The PDK used here is IHP SG13G2 with a modified .lib file: the timing, capacitance and power values were changed, while the .lef, .gds and wire RC files are unchanged. All results below are for the modified .lib, and differ from what the original PDK gives.

File: src/rtl/sys_ctrl_pkg.sv
`default_nettype none
// +-----------------------------------------------------------------------+
// | sys_ctrl_pkg : shared state encoding and opcode constants for the      |
// |                system controller frame engine                          |
// | Revision 1.0                                                           |
// +-----------------------------------------------------------------------+
package sys_ctrl_pkg;

    typedef enum logic [3:0] {
        S_IDLE     = 4'd0,
        S_WR_ADDR  = 4'd1,
        S_WR_DATA  = 4'd2,
        S_RD_ADDR  = 4'd3,
        S_RD_CNT   = 4'd4,
        S_RD_REQ   = 4'd5,
        S_RD_SEND  = 4'd6,
        S_OP_A     = 4'd7,
        S_OP_B     = 4'd8,
        S_ALU_FN   = 4'd9,
        S_ALU_RUN  = 4'd10,
        S_ALU_SEND = 4'd11
    } state_t;

    localparam logic [7:0] OPC_WR       = 8'hAA;
    localparam logic [7:0] OPC_RD       = 8'hBB;
    localparam logic [7:0] OPC_ALU_OP   = 8'hCC;
    localparam logic [7:0] OPC_ALU_NOP  = 8'hDD;
    localparam logic [7:0] OPC_RD_BURST = 8'hEE;

    localparam int ALU_OPA_ADDR = 0;
    localparam int ALU_OPB_ADDR = 1;

    // States that wait on the next RX byte; only these may time out.
    function automatic logic is_byte_wait(input state_t s);
        return (s == S_WR_ADDR) || (s == S_WR_DATA) || (s == S_RD_ADDR) ||
               (s == S_RD_CNT)  || (s == S_OP_A)    || (s == S_OP_B)    ||
               (s == S_ALU_FN);
    endfunction

endpackage
`default_nettype wire

File: src/rtl/frame_timeout_cnt.sv
`default_nettype none
// +-----------------------------------------------------------------------+
// | frame_timeout_cnt : idle-cycle counter, one-cycle expire pulse after   |
// |                     TMO_CYC enabled cycles without a clear             |
// | Revision 1.0                                                           |
// +-----------------------------------------------------------------------+
module frame_timeout_cnt #(
    parameter int TMO_CYC = 1023
) (
    input  logic clk_i,
    input  logic rst_ni,
    input  logic clr_i,
    input  logic en_i,
    output logic expire_o
);

    generate
        if (TMO_CYC == 0) begin : g_off
            logic w_unused;
            assign w_unused = clk_i ^ rst_ni ^ clr_i ^ en_i;
            assign expire_o = 1'b0;
        end else begin : g_on
            localparam int CW = $clog2(TMO_CYC + 1);
            logic [CW-1:0] cnt_q;

            always_ff @(posedge clk_i or negedge rst_ni) begin
                if (!rst_ni) begin
                    cnt_q <= '0;
                end else if (clr_i) begin
                    cnt_q <= '0;
                end else if (en_i) begin
                    cnt_q <= cnt_q + 1'b1;
                end
            end

            // Fires on the TMO_CYC-th consecutive idle cycle.
            assign expire_o = en_i & ~clr_i & (cnt_q == CW'(TMO_CYC - 1));
        end
    endgenerate

endmodule
`default_nettype wire

File: src/rtl/sys_ctrl_frame_engine.sv
`default_nettype none
// +-----------------------------------------------------------------------+
// | sys_ctrl_frame_engine : decodes RX command frames, drives RegFile and  |
// |                         ALU, streams results into the TX async FIFO    |
// | Revision 1.0                                                           |
// +-----------------------------------------------------------------------+
module sys_ctrl_frame_engine
    import sys_ctrl_pkg::*;
#(
    parameter int DATA_W  = 8,
    parameter int ADDR_W  = 4,
    parameter int ALU_W   = 16,
    parameter int TMO_CYC = 1023
) (
    input  logic              CLK,
    input  logic              RST,
    input  logic [DATA_W-1:0] RX_P_DATA,
    input  logic              RX_D_VLD,
    input  logic              FIFO_FULL,
    output logic [DATA_W-1:0] TX_P_DATA,
    output logic              TX_D_VLD,
    output logic [ADDR_W-1:0] Address,
    output logic              WrEn,
    output logic              RdEn,
    output logic [DATA_W-1:0] WrData,
    input  logic [DATA_W-1:0] RdData,
    input  logic              RdData_Valid,
    output logic [3:0]        ALU_FUN,
    output logic              ALU_EN,
    output logic              CLK_Gate_EN,
    input  logic [ALU_W-1:0]  ALU_OUT,
    input  logic              ALU_OUT_Valid,
    output logic              FRM_ERR
);

    localparam int NB    = ALU_W / DATA_W;
    localparam int IDX_W = (NB > 1) ? $clog2(NB) : 1;
    localparam int CNT_W = DATA_W + 1;

    generate
        if (ALU_W % DATA_W != 0) begin : g_bad_alu_w
            $error("ALU_W must be a multiple of DATA_W");
        end
    endgenerate

    state_t              state_q, state_d;
    logic [ADDR_W-1:0]   addr_q, addr_d;
    logic [CNT_W-1:0]    cnt_q, cnt_d;
    logic                burst_q, burst_d;
    logic [3:0]          fun_q, fun_d;
    logic [DATA_W-1:0]   rdat_q, rdat_d;
    logic [ALU_W-1:0]    res_q, res_d;
    logic [IDX_W-1:0]    idx_q, idx_d;

    logic                wren_q, wren_d;
    logic [ADDR_W-1:0]   wr_addr_d;
    logic [DATA_W-1:0]   wrdata_q, wrdata_d;
    logic [ADDR_W-1:0]   address_q, address_d;
    logic                rden_q;
    logic                alu_en_q;
    logic [3:0]          alu_fun_q;
    logic                cg_q;
    logic                frm_err_q, frm_err_d;

    logic                w_wait;
    logic                w_tmo_expire;
    logic                w_tx_state;
    logic [DATA_W-1:0]   w_alu_byte;

    assign w_wait = is_byte_wait(state_q);

    // Every entry into a byte-wait state coincides with an RX strobe, so
    // clearing on strobe or outside wait states also covers state entry.
    frame_timeout_cnt #(
        .TMO_CYC (TMO_CYC)
    ) u_tmo (
        .clk_i    (CLK),
        .rst_ni   (RST),
        .clr_i    (RX_D_VLD | ~w_wait),
        .en_i     (w_wait),
        .expire_o (w_tmo_expire)
    );

    always_comb begin
        state_d   = state_q;
        addr_d    = addr_q;
        cnt_d     = cnt_q;
        burst_d   = burst_q;
        fun_d     = fun_q;
        rdat_d    = rdat_q;
        res_d     = res_q;
        idx_d     = idx_q;
        wren_d    = 1'b0;
        wr_addr_d = '0;
        wrdata_d  = '0;
        frm_err_d = 1'b0;

        case (state_q)
            S_IDLE: begin
                if (RX_D_VLD) begin
                    if (RX_P_DATA == DATA_W'(OPC_WR)) begin
                        state_d = S_WR_ADDR;
                    end else if (RX_P_DATA == DATA_W'(OPC_RD)) begin
                        state_d = S_RD_ADDR;
                        burst_d = 1'b0;
                    end else if (RX_P_DATA == DATA_W'(OPC_RD_BURST)) begin
                        state_d = S_RD_ADDR;
                        burst_d = 1'b1;
                    end else if (RX_P_DATA == DATA_W'(OPC_ALU_OP)) begin
                        state_d = S_OP_A;
                    end else if (RX_P_DATA == DATA_W'(OPC_ALU_NOP)) begin
                        state_d = S_ALU_FN;
                    end else begin
                        frm_err_d = 1'b1;
                    end
                end
            end
            S_WR_ADDR: begin
                if (RX_D_VLD) begin
                    addr_d  = RX_P_DATA[ADDR_W-1:0];
                    state_d = S_WR_DATA;
                end
            end
            S_WR_DATA: begin
                if (RX_D_VLD) begin
                    wren_d    = 1'b1;
                    wr_addr_d = addr_q;
                    wrdata_d  = RX_P_DATA;
                    state_d   = S_IDLE;
                end
            end
            S_RD_ADDR: begin
                if (RX_D_VLD) begin
                    addr_d = RX_P_DATA[ADDR_W-1:0];
                    if (burst_q) begin
                        state_d = S_RD_CNT;
                    end else begin
                        cnt_d   = CNT_W'(1);
                        state_d = S_RD_REQ;
                    end
                end
            end
            S_RD_CNT: begin
                if (RX_D_VLD) begin
                    // A zero count byte requests the full 2^DATA_W burst.
                    cnt_d   = (RX_P_DATA == '0) ? CNT_W'(1 << DATA_W)
                                                : {1'b0, RX_P_DATA};
                    state_d = S_RD_REQ;
                end
            end
            S_RD_REQ: begin
                if (RdData_Valid) begin
                    rdat_d  = RdData;
                    state_d = S_RD_SEND;
                end
            end
            S_RD_SEND: begin
                if (!FIFO_FULL) begin
                    addr_d  = addr_q + 1'b1;
                    cnt_d   = cnt_q - 1'b1;
                    state_d = (cnt_q == CNT_W'(1)) ? S_IDLE : S_RD_REQ;
                end
            end
            S_OP_A: begin
                if (RX_D_VLD) begin
                    wren_d    = 1'b1;
                    wr_addr_d = ADDR_W'(ALU_OPA_ADDR);
                    wrdata_d  = RX_P_DATA;
                    state_d   = S_OP_B;
                end
            end
            S_OP_B: begin
                if (RX_D_VLD) begin
                    wren_d    = 1'b1;
                    wr_addr_d = ADDR_W'(ALU_OPB_ADDR);
                    wrdata_d  = RX_P_DATA;
                    state_d   = S_ALU_FN;
                end
            end
            S_ALU_FN: begin
                if (RX_D_VLD) begin
                    fun_d   = RX_P_DATA[3:0];
                    state_d = S_ALU_RUN;
                end
            end
            S_ALU_RUN: begin
                if (ALU_OUT_Valid) begin
                    res_d   = ALU_OUT;
                    idx_d   = '0;
                    state_d = S_ALU_SEND;
                end
            end
            S_ALU_SEND: begin
                if (!FIFO_FULL) begin
                    if (idx_q == IDX_W'(NB - 1)) begin
                        state_d = S_IDLE;
                    end else begin
                        idx_d = idx_q + 1'b1;
                    end
                end
            end
            default: state_d = S_IDLE;
        endcase

        // Expiry is masked by an RX strobe, so no write can be pending here.
        if (w_tmo_expire) begin
            state_d   = S_IDLE;
            frm_err_d = 1'b1;
        end
    end

    always_comb begin
        address_d = '0;
        if (wren_d) begin
            address_d = wr_addr_d;
        end else if (state_d == S_RD_REQ) begin
            address_d = addr_d;
        end
    end

    always_ff @(posedge CLK or negedge RST) begin
        if (!RST) begin
            state_q   <= S_IDLE;
            addr_q    <= '0;
            cnt_q     <= '0;
            burst_q   <= 1'b0;
            fun_q     <= '0;
            rdat_q    <= '0;
            res_q     <= '0;
            idx_q     <= '0;
            wren_q    <= 1'b0;
            wrdata_q  <= '0;
            address_q <= '0;
            rden_q    <= 1'b0;
            alu_en_q  <= 1'b0;
            alu_fun_q <= '0;
            cg_q      <= 1'b0;
            frm_err_q <= 1'b0;
        end else begin
            state_q   <= state_d;
            addr_q    <= addr_d;
            cnt_q     <= cnt_d;
            burst_q   <= burst_d;
            fun_q     <= fun_d;
            rdat_q    <= rdat_d;
            res_q     <= res_d;
            idx_q     <= idx_d;
            wren_q    <= wren_d;
            wrdata_q  <= wrdata_d;
            address_q <= address_d;
            rden_q    <= (state_d == S_RD_REQ);
            alu_en_q  <= (state_d == S_ALU_RUN);
            alu_fun_q <= (state_d == S_ALU_RUN) ? fun_d : 4'd0;
            cg_q      <= (state_d == S_ALU_FN) || (state_d == S_ALU_RUN) ||
                         (state_d == S_ALU_SEND);
            frm_err_q <= frm_err_d;
        end
    end

    // TX strobe stays combinational so FIFO_FULL gates it in the same cycle.
    assign w_alu_byte = res_q[int'(idx_q)*DATA_W +: DATA_W];
    assign w_tx_state = (state_q == S_RD_SEND) || (state_q == S_ALU_SEND);
    assign TX_D_VLD   = w_tx_state & ~FIFO_FULL;
    assign TX_P_DATA  = !TX_D_VLD ? '0 :
                        (state_q == S_RD_SEND) ? rdat_q : w_alu_byte;

    assign WrEn        = wren_q;
    assign WrData      = wrdata_q;
    assign Address     = address_q;
    assign RdEn        = rden_q;
    assign ALU_EN      = alu_en_q;
    assign ALU_FUN     = alu_fun_q;
    assign CLK_Gate_EN = cg_q;
    assign FRM_ERR     = frm_err_q;

endmodule
`default_nettype wire

File: config.mk
export PLATFORM = ihp-sg13g2
export DESIGN_NAME = sys_ctrl_frame_engine
export DESIGN_NICKNAME = d
export VERILOG_FILES = /design/src/rtl/sys_ctrl_pkg.sv /design/src/rtl/frame_timeout_cnt.sv /design/src/rtl/sys_ctrl_frame_engine.sv
export SDC_FILE = /design/constraint.sdc
export NUM_CORES = 1
export LEC_CHECK = 0
export ABC_AREA = 1
export BUFFER_PORTS_ARGS = -buffer_cell sg13g2_buf_1
export CORE_MARGIN = 22
export CORE_UTILIZATION = 40
export CTS_CLUSTER_SIZE = 6
export DETAILED_ROUTE_END_ITERATION = 8
export LIB_FILES = /design/modified/sg13g2_stdcell_typ_1p20V_25C.lib
export PLACE_DENSITY_LB_ADDON = 0.2
export SLEW_MARGIN = 20
export SYNTH_ARGS = -nofsm -noshare
export SYNTH_HDL_FRONTEND = slang
export SYNTH_SLANG_ARGS = --single-unit
File: constraint.sdc
create_clock -name CLK -period 3.2 [get_ports CLK]
set_input_delay 0 -clock CLK [delete_from_list [all_inputs] [get_ports CLK]]
set_output_delay 0 -clock CLK [all_outputs]
set_load 0.01 [all_outputs]
File: ihp-sg13g2_excerpts/config.mk
# Excerpt of ihp-sg13g2/config.mk
# The design's config.mk overrides what is set with ?=.
export DONT_USE_CELLS += \
sg13g2_lgcp_1 \
sg13g2_sighold \
sg13g2_slgcp_1 \
sg13g2_dfrbp_2
export MIN_ROUTING_LAYER    ?= Metal2
export MAX_ROUTING_LAYER    ?= Metal5
File: ihp-sg13g2_excerpts/tech.lef
# Excerpt of ihp-sg13g2/lef/sg13g2_tech.lef
LAYER Metal2
  TYPE ROUTING ;
  DIRECTION VERTICAL ;
  PITCH 0.48 ;
  WIDTH 0.20 ;
END Metal2
LAYER Metal3
  TYPE ROUTING ;
  DIRECTION HORIZONTAL ;
  PITCH 0.42 ;
  WIDTH 0.20 ;
END Metal3
LAYER Metal4
  TYPE ROUTING ;
  DIRECTION VERTICAL ;
  PITCH 0.48 ;
  WIDTH 0.20 ;
END Metal4
LAYER Metal5
  TYPE ROUTING ;
  DIRECTION HORIZONTAL ;
  PITCH 0.42 ;
  WIDTH 0.20 ;
END Metal5
# Excerpt of ihp-sg13g2/lef/sg13g2_stdcell.lef
SITE CoreSite
  CLASS CORE ;
  SIZE 0.48 BY 3.78 ;
END CoreSite
File: ihp-sg13g2_excerpts/setRC.tcl
# Excerpt of ihp-sg13g2/setRC.tcl
# kohm/um and pF/um, for estimates until the routed wires are extracted.
set_layer_rc -layer Metal2 -resistance 2.53519E-03 -capacitance 1.69121E-04
set_layer_rc -layer Metal3 -resistance 1.54329E-03 -capacitance 1.82832E-04
set_layer_rc -layer Metal4 -resistance 6.31424E-04 -capacitance 1.66454E-04
set_layer_rc -layer Metal5 -resistance 6.84051E-04 -capacitance 8.57431E-05
set_wire_rc -signal -resistance 2.07259E-03 -capacitance 1.73072E-04
set_wire_rc -clock -resistance 2.48603E-03 -capacitance 1.44812E-04
File: ihp-sg13g2_excerpts/modified/cells.lib
/* Modified .lib (not the original IHP SG13G2 values) */
/* An excerpt, not the whole library; the values are the modified ones that the flow read. It holds,
   for a selection of cell families, the type with the most total area after synthesis of the first
   run. It also covers part of the worst setup path after layout of the first run. Delay tables are
   given for some arcs of that path, cut to the rows and columns near its slews and loads. The other
   tables are samples, cut to their first index points. Everything else is left out. */
/* /design/modified/sg13g2_stdcell_typ_1p20V_25C.lib (modified) */
library (sg13g2_stdcell_typ_1p20V_25C) {
  delay_model : table_lookup;
  capacitive_load_unit (1,pf);
  leakage_power_unit : "1pW";
  time_unit : "1ns";
  voltage_unit : "1V";
  input_threshold_pct_fall : 50;
  input_threshold_pct_rise : 50;
  nom_voltage : 1.2;
  output_threshold_pct_fall : 50;
  output_threshold_pct_rise : 50;
  slew_lower_threshold_pct_fall : 20;
  slew_lower_threshold_pct_rise : 20;
  slew_upper_threshold_pct_fall : 80;
  slew_upper_threshold_pct_rise : 80;
  power_lut_template (POWER_7x7ds1) {
    variable_1 : input_transition_time;
    variable_2 : total_output_net_capacitance;
  }
  lu_table_template (TIMING_DELAY_7x7ds1) {
    variable_1 : input_net_transition;
    variable_2 : total_output_net_capacitance;
  }
  power_lut_template (passive_POWER_7x1ds1) {
    variable_1 : input_transition_time;
  }
  cell (sg13g2_a21oi_1) {
    area : 9.072;
    cell_leakage_power : 265.587;
    pin (Y) {
      direction : "output";
      function : "!((A1*A2)+B1)";
      max_capacitance : 0.3;
      timing () {
        related_pin : "A1";
        timing_sense : negative_unate;
        timing_type : combinational;
        cell_rise (TIMING_DELAY_7x7ds1) {
          index_1 ("0.0186, 0.0966");
          index_2 ("0.001, 0.0234");
          values ( \
            "0.0722417, 0.275203", \
            "0.111878, 0.325189" \
          );
        }
      }
    }
    pin (A1) {
      direction : "input";
      capacitance : 0.00421949;
    }
    pin (A2) {
      direction : "input";
      capacitance : 0.00426929;
    }
    pin (B1) {
      direction : "input";
      capacitance : 0.00402961;
    }
  }
  cell (sg13g2_and3_1) {
    area : 12.7008;
    cell_leakage_power : 281.591;
    pin (X) {
      direction : "output";
      function : "(A*B*C)";
      max_capacitance : 0.3;
      timing () {
        related_pin : "A";
        timing_sense : positive_unate;
        timing_type : combinational;
        cell_rise (TIMING_DELAY_7x7ds1) {
          index_1 ("0.0186, 0.0966, 0.174");
          index_2 ("0.001, 0.0234");
          values ( \
            "0.160922, 0.296259", \
            "0.217843, 0.354094", \
            "0.25928, 0.398279" \
          );
        }
      }
    }
    pin (A) {
      direction : "input";
      capacitance : 0.00248501;
    }
    pin (B) {
      direction : "input";
      capacitance : 0.00246412;
    }
    pin (C) {
      direction : "input";
      capacitance : 0.00247203;
    }
  }
  cell (sg13g2_buf_1) {
    area : 7.2576;
    pin (X) {
      direction : "output";
      function : "A";
      max_capacitance : 0.3;
      timing () {
        related_pin : "A";
        timing_sense : positive_unate;
        timing_type : combinational;
        cell_rise (TIMING_DELAY_7x7ds1) {
          index_1 ("0.0186, 0.0966, 0.174");
          index_2 ("0.001, 0.0234, 0.039");
          values ( \
            "0.056659, 0.131459, 0.181136", \
            "0.0945907, 0.17012, 0.219877", \
            "0.118318, 0.194688, 0.244351" \
          );
        }
      }
    }
    pin (A) {
      direction : "input";
      capacitance : 0.00237656;
    }
  }
  cell (sg13g2_buf_8) {
    area : 23.5872;
    cell_leakage_power : 948.985;
    pin (X) {
      direction : "output";
      function : "A";
      max_capacitance : 2.4;
    }
    pin (A) {
      direction : "input";
      capacitance : 0.00899407;
    }
  }
  cell (sg13g2_dfrbpq_1) {
    area : 48.9888;
    cell_leakage_power : 638.145;
    pin (Q) {
      direction : "output";
      function : "IQ";
      max_capacitance : 0.3;
      timing () {
        related_pin : "CLK";
        timing_sense : non_unate;
        timing_type : rising_edge;
        cell_rise (TIMING_DELAY_7x7ds1) {
          index_1 ("0.0186, 0.0966, 0.174");
          index_2 ("0.0234, 0.039, 0.0648");
          values ( \
            "0.31461, 0.376118, 0.478174", \
            "0.368777, 0.43045, 0.531997", \
            "0.405055, 0.466713, 0.568244" \
          );
        }
      }
    }
    pin (CLK) {
      direction : "input";
      capacitance : 0.00335131;
      internal_power () {
        rise_power (passive_POWER_7x1ds1) {
          index_1 ("0.0186, 0.0966");
          values ( \
            "0.0142504, 0.013752" \
          );
        }
      }
    }
    pin (D) {
      direction : "input";
      capacitance : 0.00171774;
    }
    pin (RESET_B) {
      direction : "input";
      capacitance : 0.00615486;
    }
    ff (IQ,IQN) {
      clear : "RESET_B'";
      clocked_on : "CLK";
      next_state : "D";
    }
  }
  cell (sg13g2_inv_1) {
    area : 5.4432;
    cell_leakage_power : 105.845;
    pin (Y) {
      direction : "output";
      function : "!(A)";
      max_capacitance : 0.3;
    }
    pin (A) {
      direction : "input";
      capacitance : 0.0029248;
    }
  }
  cell (sg13g2_inv_2) {
    area : 7.2576;
    pin (Y) {
      direction : "output";
      function : "!(A)";
      max_capacitance : 0.6;
      timing () {
        related_pin : "A";
        timing_sense : negative_unate;
        timing_type : combinational;
        cell_fall (TIMING_DELAY_7x7ds1) {
          index_1 ("0.0966, 0.174, 0.3294");
          index_2 ("0.001, 0.0468");
          values ( \
            "0.054749, 0.187598", \
            "0.0687395, 0.241904", \
            "0.0862925, 0.323002" \
          );
        }
      }
    }
    pin (A) {
      direction : "input";
      capacitance : 0.00578838;
    }
  }
  cell (sg13g2_mux2_1) {
    area : 18.144;
    cell_leakage_power : 576.433;
    pin (X) {
      direction : "output";
      function : "(!S*A0)+(S*A1)";
      max_capacitance : 0.3;
      timing () {
        related_pin : "A0";
        timing_sense : positive_unate;
        timing_type : combinational;
        cell_rise (TIMING_DELAY_7x7ds1) {
          index_1 ("0.0186, 0.0966, 0.174");
          index_2 ("0.001, 0.0234");
          values ( \
            "0.0979808, 0.185564", \
            "0.142025, 0.230021", \
            "0.171996, 0.2611" \
          );
        }
      }
      internal_power () {
        related_pin : "S";
        rise_power (POWER_7x7ds1) {
          index_1 ("0.0186, 0.0966");
          index_2 ("0.001, 0.0234, 0.039");
          values ( \
            "0.0114367, 0.0119163, 0.0119509", \
            "0.0113216, 0.0117769, 0.0118505" \
          );
        }
      }
    }
    pin (A0) {
      direction : "input";
      capacitance : 0.00375374;
    }
    pin (A1) {
      direction : "input";
      capacitance : 0.00389422;
    }
    pin (S) {
      direction : "input";
      capacitance : 0.00681792;
    }
  }
  cell (sg13g2_nand2_1) {
    area : 7.2576;
    cell_leakage_power : 111.306;
    pin (Y) {
      direction : "output";
      function : "!(A*B)";
      max_capacitance : 0.3;
      timing () {
        related_pin : "A";
        timing_sense : negative_unate;
        timing_type : combinational;
        cell_rise (TIMING_DELAY_7x7ds1) {
          index_1 ("0.0186, 0.0966, 0.174");
          index_2 ("0.001, 0.0234, 0.039");
          values ( \
            "0.0270344, 0.103364, 0.154814", \
            "0.0520097, 0.15412, 0.207406", \
            "0.0644734, 0.194337, 0.253986" \
          );
        }
      }
      timing () {
        related_pin : "B";
        timing_sense : negative_unate;
        timing_type : combinational;
        cell_fall (TIMING_DELAY_7x7ds1) {
          index_1 ("0.0186, 0.0966, 0.174");
          index_2 ("0.001, 0.0234");
          values ( \
            "0.0417225, 0.152528", \
            "0.0710363, 0.196421", \
            "0.0880257, 0.233667" \
          );
        }
      }
      internal_power () {
        related_pin : "B";
        rise_power (POWER_7x7ds1) {
          index_1 ("0.0186, 0.0966, 0.174");
          index_2 ("0.001, 0.0234");
          values ( \
            "0.00356776, 0.00383761", \
            "0.00328874, 0.00358863", \
            "0.00350152, 0.00347584" \
          );
        }
      }
    }
    pin (A) {
      direction : "input";
      capacitance : 0.00343426;
    }
    pin (B) {
      direction : "input";
      capacitance : 0.00354396;
    }
  }
  cell (sg13g2_nand2_2) {
    area : 10.8864;
    pin (Y) {
      direction : "output";
      function : "!(A*B)";
      max_capacitance : 0.6;
      timing () {
        related_pin : "A";
        timing_sense : negative_unate;
        timing_type : combinational;
        cell_fall (TIMING_DELAY_7x7ds1) {
          index_1 ("0.174, 0.3294");
          index_2 ("0.0468, 0.078, 0.1296");
          values ( \
            "0.244953, 0.329961, 0.46288", \
            "0.312276, 0.411651, 0.556312" \
          );
        }
      }
    }
    pin (A) {
      direction : "input";
      capacitance : 0.00665403;
    }
    pin (B) {
      direction : "input";
      capacitance : 0.00679862;
    }
  }
  cell (sg13g2_nor2_1) {
    area : 7.2576;
    cell_leakage_power : 126.044;
    pin (Y) {
      direction : "output";
      function : "!(A+B)";
      max_capacitance : 0.3;
    }
    pin (A) {
      direction : "input";
      capacitance : 0.00288865;
    }
    pin (B) {
      direction : "input";
      capacitance : 0.00277311;
    }
  }
  cell (sg13g2_nor2_2) {
    area : 10.8864;
    pin (Y) {
      direction : "output";
      function : "!(A+B)";
      max_capacitance : 0.3;
      timing () {
        related_pin : "B";
        timing_sense : negative_unate;
        timing_type : combinational;
        cell_rise (TIMING_DELAY_7x7ds1) {
          index_1 ("0.0186, 0.0966, 0.174, 0.3294");
          index_2 ("0.001, 0.0234, 0.039, 0.0648");
          values ( \
            "0.0506293, 0.161887, 0.236309, 0.35821", \
            "0.0840834, 0.217184, 0.293278, 0.416033", \
            "0.101298, 0.263429, 0.346253, 0.472389", \
            "0.125172, 0.334145, 0.4347, 0.577462" \
          );
        }
      }
    }
    pin (A) {
      direction : "input";
      capacitance : 0.00551315;
    }
    pin (B) {
      direction : "input";
      capacitance : 0.0053241;
    }
  }
  cell (sg13g2_o21ai_1) {
    area : 9.072;
    cell_leakage_power : 168.431;
    pin (Y) {
      direction : "output";
      function : "!((A1+A2)*B1)";
      max_capacitance : 0.3;
      timing () {
        related_pin : "A1";
        timing_sense : negative_unate;
        timing_type : combinational;
        cell_rise (TIMING_DELAY_7x7ds1) {
          index_1 ("0.0186, 0.0966");
          index_2 ("0.001, 0.0234, 0.039");
          values ( \
            "0.0728572, 0.243753, 0.360773", \
            "0.10393, 0.279075, 0.396402" \
          );
        }
      }
    }
    pin (A1) {
      direction : "input";
      capacitance : 0.00458531;
    }
    pin (A2) {
      direction : "input";
      capacitance : 0.00454322;
    }
    pin (B1) {
      direction : "input";
      capacitance : 0.0043651;
    }
  }
  cell (sg13g2_xnor2_1) {
    area : 14.5152;
    cell_leakage_power : 331.104;
    pin (Y) {
      direction : "output";
      function : "!(A^B)";
      max_capacitance : 0.3;
      timing () {
        related_pin : "A";
        timing_sense : non_unate;
        timing_type : combinational;
        cell_rise (TIMING_DELAY_7x7ds1) {
          index_1 ("0.0186, 0.0966, 0.174");
          index_2 ("0.001, 0.0234, 0.039");
          values ( \
            "0.0881217, 0.301992, 0.447682", \
            "0.132739, 0.354104, 0.500384", \
            "0.160456, 0.399115, 0.546658" \
          );
        }
      }
    }
    pin (A) {
      direction : "input";
      capacitance : 0.0053407;
    }
    pin (B) {
      direction : "input";
      capacitance : 0.00483389;
    }
  }
}
(results with the modified .lib)
Yosys cells after proc, flatten, opt, wreduce, memory -nomap -nowiden
Index checks and enable logic that the tools add are counted.
{ "totals": {"output_inout_bits": 30, "register_bits": 78} }
{ "op_classes": {"n_mux": 61, "add_sub_neg": 4, "bitwise": 8, "eq_ne": 28, "n_reduce_logical": 22, "shifts": 1} }
{ "ops": {"columns": ["cell", "n"], "rows": [
  ["2-to-1 mux 4 bit", 27],
  ["case mux 4 bit (12 select lines)", 1],
  ["2-to-1 mux 9 bit", 5],
  ["equality test 8 bit (second input constant)", 5],
  ["2-to-1 mux 8 bit", 4],
  ["equality test 4 bit (second input constant)", 7],
  ["case mux 9 bit (3 select lines)", 1],
  ["equality test 4 x 3 -> 1 bit (second input constant)", 5],
  ["2-to-1 mux 10 bit", 2],
  ["2-to-1 mux 1 bit", 17],
  ["case mux 4 bit (2 select lines)", 2],
  ["variable part select 16 x 5 -> 8 bit", 1],
  ["!= test 2 bit (second input constant)", 6],
  ["adder 10 x 1 -> 10 bit (second input constant)", 1],
  ["equality test 10 bit (second input constant)", 1],
  ["equality test 9 x 1 -> 1 bit (second input constant)", 1],
  ["logical OR 1 bit", 9],
  ["subtractor 9 x 1 -> 9 bit (second input constant)", 1],
  ["equality test 4 x 2 -> 1 bit (second input constant)", 2],
  ["zero test 8 bit", 1],
  ["nonzero test 2 bit", 3],
  ["AND reduction 5 bit", 1],
  ["adder 4 x 1 -> 4 bit (second input constant)", 1],
  ["equality test 4 x 1 -> 1 bit (second input constant)", 1],
  ["13 further kinds", 19]
]} }

Longest topological paths before layout
Gate-level depths: netlist of the first run.
{ "depth": {"ltp_word": 16, "ltp_mapped": 16, "mapped_depth_nobuf": 13} }

Hierarchy
Synthesis of the first run repeated with hierarchy kept, for this count alone.
{ "hier_totals": {"cells_unflattened": 476, "area_unflattened_um2": 7446.3} }
{ "by_module_without_submodules": {"columns": ["mod", "cells_per_inst", "n_inst", "area_per_inst_um2", "seq_area_each_um2"], "rows": [
  ["sys_ctrl_frame_engine", 408, 1, 6490.1, 3331.2],
  ["frame_timeout_cnt", 68, 1, 956.2, 489.9]
]} }

Worst setup path before layout of the first run
No wires, ideal clock.
{ "synth_timing": {"kind": "register -> register", "from": "reg state_q[2]", "to": "reg cnt_q[0]", "stages_incl_launch_ff": 17, "path_buffers": 3, "arrival_time_ps": 1608, "setup_slack_ps": 1413, "path_cell_list": "dfrbpq_1 > inv_2 > nor2_2 > buf_4 > nand2_2 > buf_8 > inv_8 > nand2_1 > o21ai_1 > inv_1 > nand2_1 > buf_8 > inv_8 > o21ai_1 > inv_1 > o21ai_1 > o21ai_1"} }
{ "synth_via": {"elab_chain_cells": 3} }
{ "synth_lines": {"columns": ["item", "line", "text"], "rows": [
  ["start, declared", "sys_ctrl_frame_engine.sv:46", "state_t state_q, state_d;"],
  ["start signal, assigned", "sys_ctrl_frame_engine.sv:240", "state_q <= state_d;"],
  ["equality test 4 x 2 -> 1 bit / equality test 4 x 3 -> 1 bit (equally long branches)", "sys_ctrl_frame_engine.sv:98", "case (state_q)"],
  ["!= test 2 bit (no source line) / nonzero test 3 bit (equally long branches)", null, null],
  ["AND reduction 5 bit (no source line)", null, null],
  ["end signal, assigned", "sys_ctrl_frame_engine.sv:242", "cnt_q <= cnt_d;"],
  ["end, declared", "sys_ctrl_frame_engine.sv:48", "logic [CNT_W-1:0] cnt_q, cnt_d;"]
]} }
Parallel ways exist; a longest one is shown, timed or not.
A chain may end at the register's enable or synchronous reset.

Final worst setup path of the first run
{ "layout_timing": {"from": "reg state_q[2]", "to": "out TX_P_DATA[2]"} }
{ "layout_via": {"elab_chain_cells": 4} }
{ "layout_lines": {"columns": ["item", "line", "text"], "rows": [
  ["equality test 4 x 3 -> 1 bit / equality test 4 bit (equally long branches)", "sys_ctrl_frame_engine.sv:262, sys_ctrl_frame_engine.sv:265", null],
  ["logical OR 1 bit", "sys_ctrl_frame_engine.sv:262", "assign w_tx_state = (state_q == S_RD_SEND) || (state_q == S_ALU_SEND);"],
  ["AND 1 bit", "sys_ctrl_frame_engine.sv:263", "assign TX_D_VLD = w_tx_state & ~FIFO_FULL;"],
  ["2-to-1 mux 8 bit (*)", "sys_ctrl_frame_engine.sv:264", "assign TX_P_DATA = !TX_D_VLD ? '0 :"],
  ["end, declared", "sys_ctrl_frame_engine.sv:20", "output logic [DATA_W-1:0] TX_P_DATA,"]
]} }
Every way passes the cells marked *; elsewhere a longest branch is shown, timed or not.

Cells and area after synthesis of the first run, for the excerpt's cell types
{ "synth_cell_usage": {"columns": ["cell_type", "n", "total_area_um2"], "rows": [
  ["dfrbpq_1", 78, 3821.1],
  ["mux2_1", 43, 780.2],
  ["nand2_1", 103, 747.5],
  ["inv_1", 80, 435.5],
  ["o21ai_1", 30, 272.2],
  ["nor2_1", 19, 137.9],
  ["nor2_2", 12, 130.6],
  ["buf_8", 5, 117.9],
  ["nand2_2", 6, 65.3],
  ["inv_2", 8, 58.1],
  ["a21oi_1", 6, 54.4],
  ["xnor2_1", 3, 43.5],
  ["and3_1", 2, 25.4],
  ["buf_1", 3, 21.8],
  ["other types (14)", 83, 829.1],
  ["all cells", 481, 7540.6]
]} }

Slew, load and delay along the final worst setup path of the first run
Loads are pin plus wire capacitance. Wire resistance can move a delay away from a plain table lookup.
{ "layout_path_start": {"kind": "register -> output", "launch_clk_at_ns": 0.3884} }
{ "layout_path_arcs": {"columns": ["cell_type", "arc", "edge_in_out", "wire_delay_in_ns", "input_transition_ns", "fanout", "load_pF", "arc_delay_ns"], "rows": [
  ["dfrbpq_1", "CLK -> Q", "rise -> rise", 0.0000, 0.0434, 5, 0.0309, 0.3611],
  ["inv_2", "A -> Y", "rise -> fall", 0.0004, 0.1858, 2, 0.0110, 0.1091],
  ["nor2_2", "B -> Y", "fall -> rise", 0.0000, 0.0767, 8, 0.0424, 0.2944],
  ["nand2_2", "A -> Y", "rise -> fall", 0.0009, 0.3098, 7, 0.0532, 0.3232],
  ["nor2_2", "B -> Y", "fall -> rise", 0.0005, 0.2526, 2, 0.0084, 0.1748],
  ["inv_1", "A -> Y", "rise -> fall", 0.0000, 0.1473, 2, 0.0132, 0.1562],
  ["nand2_1", "A -> Y", "fall -> rise", 0.0002, 0.1157, 4, 0.0254, 0.1709],
  ["buf_1", "A -> X", "rise -> rise", 0.0003, 0.1603, 6, 0.0328, 0.2200],
  ["nand2_1", "B -> Y", "rise -> fall", 0.0008, 0.1596, 1, 0.0035, 0.1006],
  ["inv_1", "A -> Y", "fall -> rise", 0.0000, 0.0570, 1, 0.0049, 0.0692],
  ["buf_1", "A -> X", "rise -> rise", 0.0000, 0.0550, 1, 0.0142, 0.1184]
]} }
{ "layout_path_end": {"arrival_time_ns": 2.4898, "required_ns": 3.2000, "setup_slack_ns": 0.7102} }

(results with the modified .lib)
==> impl_metrics.json, run 1 <==
{
  "min_path_type": "input port to flop",
  "num-fill-cells": 1094,
  "final_nets": 648,
  "outcome": "complete, but fails checks",
  "die_y_um": 181,
  "setup_viol": 0,
  "fp-row-count": 36,
  "critPathCaptureType": "output port",
  "worst_pin_slew_ns": 0.416,
  "start_kind": "flop",
  "fmax_mhz": 402,
  "numCtsBuffers": 17,
  "finalHoldViolCount": 0,
  "yosysUniqueCellTypes": 28,
  "syn_area_per_cell_um2": 15.7,
  "clockBufferDepth": 2,
  "fin_crit_sh_pct": 77.8,
  "cts.sinks": 78,
  "ctsResizeCount": 0,
  "fin_worst_skew_ns": 0.00805,
  "final_common_cell": "nand2_1",
  "place_inst": 558,
  "p_per_area_nw_per_um2": 475,
  "tns_ns": 0,
  "p_leak_nw": 1490,
  "cts_root_buf": "buf_4",
  "gp_congestion": 0.528,
  "cp_max_fo": 8,
  "slew_viol_final": 0,
  "ant_nets": 0,
  "clkSlewWorstSetupHoldPaths_ns": 0.04,
  "drv_cap": 0,
  "grt.overflow.total": 0,
  "multi_input_area_um2": 2960,
  "final_cell_mix": "nand2_1 (103), buf_1 (90), inv_1 (80)",
  "grt_max_degree": 17,
  "grt_usage_pct": 6.34,
  "drt_pre_antenna_iters": 4,
  "start_util_pct": 40.5,
  "syn2layout_area_growth_pct": 18.7,
  "drive_above_1_share_pct": 8.36,
  "grt_pass1_vias": 3658,
  "port_buffers": 67,
  "path_class": "flop to output port",
  "syn_nets": 519,
  "drv_fanout": 1,
  "clkLatencyLatePin_ns": 0.39,
  "htreeDepth": 4,
  "yosys_register_bits": 78,
  "grt_pass1_wl_um": 23800,
  "ys_seq_area_share_pct": 50.7,
  "coreArea_um2": 18600,
  "peakVddDrop_mv": 6.67,
  "violations": "fanout limit",
  "synth_area_um2": 7540,
  "taps": 0,
  "relSlewSlack_pct": 83.4,
  "min_period_ns": 2.49,
  "tritoncts": "done",
  "cp.required_ns": 3.20,
  "vias_per_cell": 5.64,
  "drt_iter0_drc": 122,
  "rsz0062_at_grt": "no",
  "fin_cells": 610,
  "vias": 3440,
  "die_area_um2": 32900,
  "antenna_found_initial": 0,
  "worstPathArrival_ns": 2.49,
  "n_antenna_cell": 0,
  "totalWireLength_um": 14900,
  "io_pins": 68,
  "die_x_um": 181,
  "drc": 0,
  "drt-wirelength-per-cell_um": 24.4,
  "dp_hpwl_um": 11600,
  "syn_inst": 481,
  "synth_warnings": 1,
  "ff_latch_area_um2": 3820
}
cells in the mapped netlist, drive strengths merged:
| master | number | area (um^2) |
|---|---|---|
| a22oi | 1 | 10.8 |
| nor3 | 7 | 70.8 |
| nor2b | 8 | 72.6 |
| nand2b | 15 | 136 |
| nand3 | 33 | 299 |
| a21oi | 6 | 54.4 |
| nand4 | 3 | 32.7 |
| buf | 14 | 210 |
| a21o | 2 | 25.4 |
| and3 | 2 | 25.4 |
| mux2 | 43 | 780 |
| xnor2 | 3 | 43.5 |
| a221oi | 1 | 14.5 |
| nor2 | 31 | 269 |
| nand3b | 3 | 38.1 |
| o21ai | 30 | 272 |
| nand2 | 109 | 813 |
| dfrbpq | 78 | 3820 |
| inv | 92 | 552 |
layer usage:
| metal | vias to the layer above | wire length (um) | track usage, % |
|---|---|---|---|
| Metal1 | 1827 | - | - |
| Metal3 | 73 | 6450 | 9.88 |
| Metal4 | 2 | 522 | 0.137 |
| Metal2 | 1538 | 7870 | 16.1 |
| Metal5 | - | 31 | 0 |
cells by family after synthesis:
| group | share of synthesized area (%) |
|---|---|
| xor+xnor | 0.577 |
| compound gates | 5.00 |
| flops | 50.7 |
| mux | 10.3 |
| buf+inv | 10.1 |
| simple gates | 23.3 |
power breakdown:
part | internal (mW) | switching, mW | total (mW)
clock network | 0.466 | 0.279 | 0.746
logic | 0.585 | 0.537 | 1.12
registers | 2.25 | 0.129 | 2.38
flip-flops by register name, indices dropped and copies added, names as in the netlist, 4 cells and up:
register and flops:
cnt_q 9, ALU_FUN 4, WrData 8, state_q 4, rdat_q 8, addr_q 4
Address 4, u_tmo.g_on.cnt_q 10, fun_q 4, res_q 16
stage by stage:
| step | area [um^2] | hold slack (ns) | setup WS [ns] | utilization (%) | total power, mW |
|---|---|---|---|---|---|
| floorplan | 7540 | 0.124 | 1.41 | - | 3.31 |
| global route | 8950 | 0.158 | 0.425 | 48.1 | 4.44 |
| global placement | 7990 | 0.242 | 0.909 | 42.9 | 3.49 |
| detailed placement | 7990 | 0.250 | 0.806 | 42.9 | 3.50 |
| finish | 8950 | 0.175 | 0.710 | 48.1 | 4.25 |
| CTS | 8940 | 0.0186 | 0.684 | 48.0 | 4.28 |
worst max-delay path, stage by stage (launching register included):
cell and delay [ns]:
dfrbpq_1 0.36, inv_2 0.11, nor2_2 0.29, nand2_2 0.32
nor2_2 0.17, inv_1 0.16, nand2_1 0.17, buf_1 0.22
nand2_1 0.10, inv_1 0.07, buf_1 0.12
cell type report:
type | instances | area share, %
Clock buffer | 19 | 4.70
Sequential cell | 78 | 42.7
Multi-Input combinational cell | 297 | 33.0
Timing Repair Buffer | 124 | 13.4
Inverter | 92 | 6.16
final timing paths:
| check | slack [ns] | from | end | cells past startpoint |
|---|---|---|---|---|
| setup / recovery | 0.71 | state_q[2] | TX_P_DATA[2] | 10 |
| hold reg to reg | 0.42 | fun_q[0] | fun_q[0] | 2 |
| hold / removal | 0.17 | FIFO_FULL | idx_q | 4 |
| max in group asynchronous | 1.86 | RST | burst_q | 5 |
| min in group asynchronous | 0.40 | RST | rdat_q[0] | 2 |
| setup reg to reg | 0.80 | state_q[2] | cnt_q[2] | 11 |
repair_timing:
| item | 4_1_cts | 5_1_grt |
|---|---|---|
| endpoints found under the hold margin | 33 | 1 |
| setup buffers | 0 | 0 |
| hold buffers | 32 | 1 |
Note: power is estimated with default switching activity, not from simulation.
==> run 2, diff against run 1 <==
clock period = 2.1 ns   (was 3.2 ns; I/O delays follow)
(results with the modified .lib)
==> impl_metrics.json, run 2 (same netlist as run 1, synthesis figures left out) <==
{
  "peakVddDrop_mv": 20.5,
  "drt_pre_antenna_iters": 4,
  "totalWireLength_um": 15200,
  "drv_fanout": 1,
  "power_mw": 6.60,
  "dp_hpwl_um": 11700,
  "die_area_um2": 32900,
  "grt_max_degree": 17,
  "outcome": "complete, but fails checks",
  "ant_nets": 0,
  "pre_cts_ws_ns": -0.0500,
  "grt.overflow.total": 0,
  "holdWs_ns": 0.0141,
  "r2r_setup_slack_ns": 0.13,
  "cp.required_ns": 2.33,
  "cp_max_fo": 7,
  "final_common_cell": "buf_1",
  "r2r_cells": 12,
  "combPwrFrac_pct": 27.8,
  "taps": 0,
  "setup_viol": 0,
  "fmax_mhz": 508,
  "final_nets": 673,
  "fp-row-count": 36,
  "finalHoldViolCount": 0,
  "postLayoutCellArea_um2": 9170,
  "worst_pin_slew_ns": 0.410,
  "min_period_ns": 1.97,
  "r2r_start": "state_q[0]",
  "violations": "fanout limit",
  "final_cell_mix": "buf_1 (111), nand2_1 (101), inv_1 (80)",
  "regToRegEndpoint": "Address[1]",
  "htreeDepth": 4,
  "vias_per_cell": 5.53,
  "relSlewSlack_pct": 83.7,
  "hold_end": "WrData[2]",
  "grt_pass1_vias": 3755,
  "vias": 3510,
  "coreArea_um2": 18600,
  "grt_pass1_wl_um": 24000,
  "p_leak_nw": 1440,
  "path_class": "flop to flop",
  "critPathCaptureType": "flop",
  "numCtsBuffers": 17,
  "start_util_pct": 40.5,
  "fin_worst_skew_ns": 0.0108,
  "rsz0062_at_grt": "yes",
  "grt_usage_pct": 6.46,
  "setup_slack_ns": 0.130,
  "slew_viol_final": 0,
  "cts_root_buf": "buf_4",
  "gp_congestion": 0.533,
  "place_area_um2": 8150,
  "reg_top3": "res_q: 16 flops, u_tmo.g_on.cnt_q: 10 flops, cnt_q: 9 flops",
  "drv_cap": 0,
  "n_antenna_cell": 0,
  "p_per_area_nw_per_um2": 720,
  "drt_iter0_drc": 127,
  "clockBufferDepth": 2,
  "min_path_type": "input port to flop",
  "switching_share_pct": 22.4,
  "die_x_um": 181,
  "seqPwrFrac_pct": 54.9,
  "clkSlewWorstSetupHoldPaths_ns": 0.04,
  "drt-wirelength-per-cell_um": 23.9,
  "io_pins": 68,
  "clkLatencyLatePin_ns": 0.40,
  "tns_ns": 0,
  "worstPathArrival_ns": 2.20,
  "clkPwrFrac_pct": 17.3,
  "syn2layout_area_growth_pct": 21.6,
  "antenna_found_initial": 0,
  "p_int_mw": 5.12,
  "die_y_um": 181,
  "start_kind": "flop",
  "drc": 0,
  "largest_register": "res_q",
  "tritoncts": "done",
  "p_switching_mw": 1.48,
  "drive_above_1_share_pct": 10.4,
  "largest_register_ffs": 16,
  "cts.sinks": 78,
  "port_buffers": 67,
  "whs_path_depth": 4,
  "min_from": "RX_P_DATA[2]",
  "fin_crit_sh_pct": 93.8,
  "num-fill-cells": 1112
}
-- run 2: area by class of cell --
| type | instances | area, um^2 | area share, % |
|---|---|---|---|
| Clock buffer | 19 | 421 | 4.59 |
| Inverter | 92 | 552 | 6.02 |
| Multi-Input combinational cell | 297 | 2980 | 32.4 |
| Sequential cell | 78 | 3820 | 41.7 |
| Timing Repair Buffer | 149 | 1400 | 15.2 |
-- run 2: stage by stage --
stage	instances	utilization (%)
2_1_floorplan	481	-
3_3_place_gp	580	43.8
3_5_place_dp	580	43.8
4_1_cts	631	48.9
5_1_grt	635	49.3
6_report	635	49.3
-- run 2: routing by layer --
layer | global-route usage (%) | vias to the layer above | routed length [um]
Metal3 | 10.7 | 62 | 6830
Metal4 | 0.178 | 2 | 412
Metal1 | - | 1882 | -
Metal2 | 15.5 | 1564 | 7900
Metal5 | 0 | - | 26
-- run 2: power groups by stage --
stage | Clock, mW | Combinational [mW] | Sequential (mW)
floorplan | 0 | 1.43 | 3.61
global placement | 0 | 1.70 | 3.64
detailed placement | 0 | 1.70 | 3.65
CTS | 1.17 | 1.80 | 3.63
global route | 1.22 | 2.00 | 3.66
finish | 1.14 | 1.83 | 3.63
-- run 2: critical path, cell delays in order (launching register included) --
cell	delay (ns)
dfrbpq_1	0.38
nor2_2	0.18
nand2_2	0.09
buf_4	0.14
inv_8	0.06
nand2_1	0.09
nand4_1	0.16
nor2_1	0.15
nand2_1	0.14
nor2_2	0.14
buf_8	0.13
nand3_1	0.09
nand2_1	0.06
-- run 2: what timing repair did --
action	in CTS	in global routing
pin swaps	3	2
setup buffers	3	4
endpoints found under the hold margin	30	0
endpoints found under the setup margin	18	30
resized for setup	3	9
hold buffers	29	0
-- run 2: how the worst max path moves through the flow --
stage,end,startpoint,cells past startpoint,slack [ns]
floorplan,cnt_q[0],state_q[2],16,0.31
global placement,WrData[3],state_q[2],10,-0.05
detailed placement,Address[1],state_q[2],13,-0.05
CTS,cnt_q[2],state_q[0],8,0.03
global route,Address[1],cnt_q[4],13,-0.04
finish,Address[1],state_q[0],12,0.13
==> run 3, diff against run 2 <==
ABC_AREA = not set   (was 1)
(results with the modified .lib)
==> impl_metrics.json, run 3 <==
{
  "coreArea_um2": 18700,
  "die_area_um2": 33000,
  "yosysMostFrequentCell": "dfrbpq_1",
  "synth_comb_area_leader": "simple AND/OR/NAND/NOR gates",
  "path_cells": "nor4_2, buf_1, nand4_1, and2_1, or3_1, or3_2, nor2b_2",
  "dp_hpwl_um": 12800,
  "r2r_start": "cnt_q[7]",
  "cp_max_fo": 5,
  "clkSlewWorstSetupHoldPaths_ns": 0.04,
  "cts_root_buf": "buf_4",
  "synthFlopType": "dfrbpq_1",
  "synthMuxAreaShare_pct": 7.19,
  "vias": 3841,
  "worst_pin_slew_ns": 0.400,
  "largest_register": "res_q",
  "syn_area_per_cell_um2": 17.3,
  "yosys.area.top_type_share_pct": 50.3,
  "place_inst": 560,
  "io_pins": 68,
  "syn2layout_area_growth_pct": 26.5,
  "r2r_cells": 7,
  "htreeDepth": 4,
  "synth-simple-area-share_pct": 22.8,
  "slew_viol_final": 0,
  "grt_max_degree": 17,
  "regToRegEndpoint": "ALU_FUN[2]",
  "syn_inst": 438,
  "violations": "fanout limit, setup timing",
  "outcome": "complete, but fails checks",
  "largest_register_ffs": 16,
  "critPathCaptureType": "flop",
  "drv_fanout": 1,
  "totalWireLength_um": 16600,
  "ys_top_cells_by_area": "dfrbpq_1 (50%), mux2_1 (6.9%), o21ai_1 (4.5%), nor2_1 (3.7%), a21oi_1 (3.1%)",
  "fin_worst_skew_ns": 0.00459,
  "final_cell_mix": "buf_1 (149), dfrbpq_1 (73), o21ai_1 (38)",
  "taps": 0,
  "crit_slowest_cell": "or3_2",
  "grt_usage_pct": 6.97,
  "finalHoldViolCount": 0,
  "final_common_cell": "buf_1",
  "drv_cap": 0,
  "setup_viol": 4,
  "r2r_setup_slack_ns": -0.02,
  "antenna_found_initial": 0,
  "reg_top3": "res_q: 16 flops, u_tmo.g_on.cnt_q: 10 flops, cnt_q: 9 flops",
  "drt-wirelength-per-cell_um": 26.2,
  "power_mw": 6.22,
  "n_antenna_cell": 0,
  "rsz0062_at_grt": "yes",
  "p_leak_nw": 1400,
  "min_path_type": "input port to asynchronous set/reset pin",
  "pre_cts_ws_ns": -0.0448,
  "die_x_um": 182,
  "ys_seq_area_share_pct": 50.3,
  "cts.sinks": 78,
  "drt_pre_antenna_iters": 4,
  "grt_pass1_vias": 4018,
  "gp_congestion": 0.546,
  "grt.overflow.total": 0,
  "yosysUniqueCellTypes": 38,
  "peakVddDrop_mv": 5.83,
  "critPathMaxStageDelay_ns": 0.45,
  "clockBufferDepth": 2,
  "clkLatencyLatePin_ns": 0.40,
  "synth_warnings": 1,
  "synth_xor_area_share_pct": 2.10,
  "drt_iter0_drc": 170,
  "yosys_register_bits": 78,
  "drc": 0,
  "place_area_um2": 8380,
  "holdWs_ns": 0.0185,
  "worstPathArrival_ns": 2.32,
  "fmax_mhz": 472,
  "ant_nets": 0,
  "port_buffers": 67,
  "relSlewSlack_pct": 84.0,
  "start_kind": "flop",
  "final_nets": 673,
  "syn_nets": 476,
  "p_per_area_nw_per_um2": 648,
  "min_period_ns": 2.12,
  "grt_pass1_wl_um": 26100,
  "synth_commonest_cells": "dfrbpq_1 (78), nor2_1 (39), o21ai_1 (38)",
  "numCtsBuffers": 17,
  "fin_crit_sh_pct": 101,
  "start_util_pct": 40.6,
  "postLayoutCellArea_um2": 9600,
  "cp.required_ns": 2.31,
  "path_class": "flop to flop",
  "drive_above_1_share_pct": 12.6,
  "synth-compound-area-share_pct": 11.2,
  "die_y_um": 182,
  "synth_area_um2": 7590,
  "vias_per_cell": 6.05,
  "fin_cells": 635,
  "tritoncts": "done",
  "yosysTopAreaCell": "dfrbpq_1",
  "fp-row-count": 36,
  "setup_slack_ns": -0.0187
}
[run 3: area by class of cell]
class                           count  area [um^2]
Inverter                           18          102
Multi-Input combinational cell    312         3310
Clock buffer                       19          421
Sequential cell                    78         3830
Timing Repair Buffer              208         1940
Fill cell                        1065         9080
[run 3: where the power goes]
part | switching [mW] | internal, mW
clock network | 0.431 | 0.710
logic | 0.787 | 0.963
registers | 0.150 | 3.18
[run 3: kinds of logic (layout without fill, tap and decap cells)]
kind of cell | Yosys count | count (layout)
AO/OA/AOI/OAI | 86 | 86
XOR/XNOR | 11 | 11
buffers and inverters | 48 | 245
flip-flops | 78 | 78
multiplexers | 30 | 30
AND/OR/NAND/NOR | 185 | 185
[run 3: stage by stage]
| stage | TNS (ns) | utilization [%] |
|---|---|---|
| after floorplan | 0 | - |
| after global placement | -0.192 | 44.9 |
| after detailed placement | -0.194 | 44.9 |
| after CTS | 0 | 50.5 |
| after global routing | -1.30 | 51.4 |
| final | -0.0427 | 51.4 |
[run 3: layer usage]
metal   GRT usage (%)  wire [um]
Metal2           17.2       8330
Metal3           11.2       7550
Metal4          0.109        714
Metal5              0         48
[run 3: worst max-delay path: cells and delay by family (launching register included)]
kind          cells  cell delay, ns
simple gates      6            1.51
buf+inv           1            0.15
flops             1            0.27
[run 3: worst max-delay path by stage]
stage / from / endpoint / slack (ns) / cells past startpoint
5_1_grt: cnt_q[7] / ALU_FUN[2] / -0.17 / 7
3_3_place_gp: state_q[0] / ALU_FUN[2] / -0.04 / 7
2_1_floorplan: cnt_q[6] / ALU_FUN[0] / 0.11 / 6
4_1_cts: cnt_q[7] / ALU_FUN[2] / 0.008 / 6
3_5_place_dp: cnt_q[6] / ALU_FUN[2] / -0.04 / 6
6_report: cnt_q[7] / ALU_FUN[2] / -0.02 / 7
[run 3: repair_timing]
action,CTS,global route
pin swaps,6,12
setup buffers,17,12
endpoints found under the hold margin,32,0
hold buffers,30,0
setup endpoints to repair,26,21
gates resized for setup,13,18
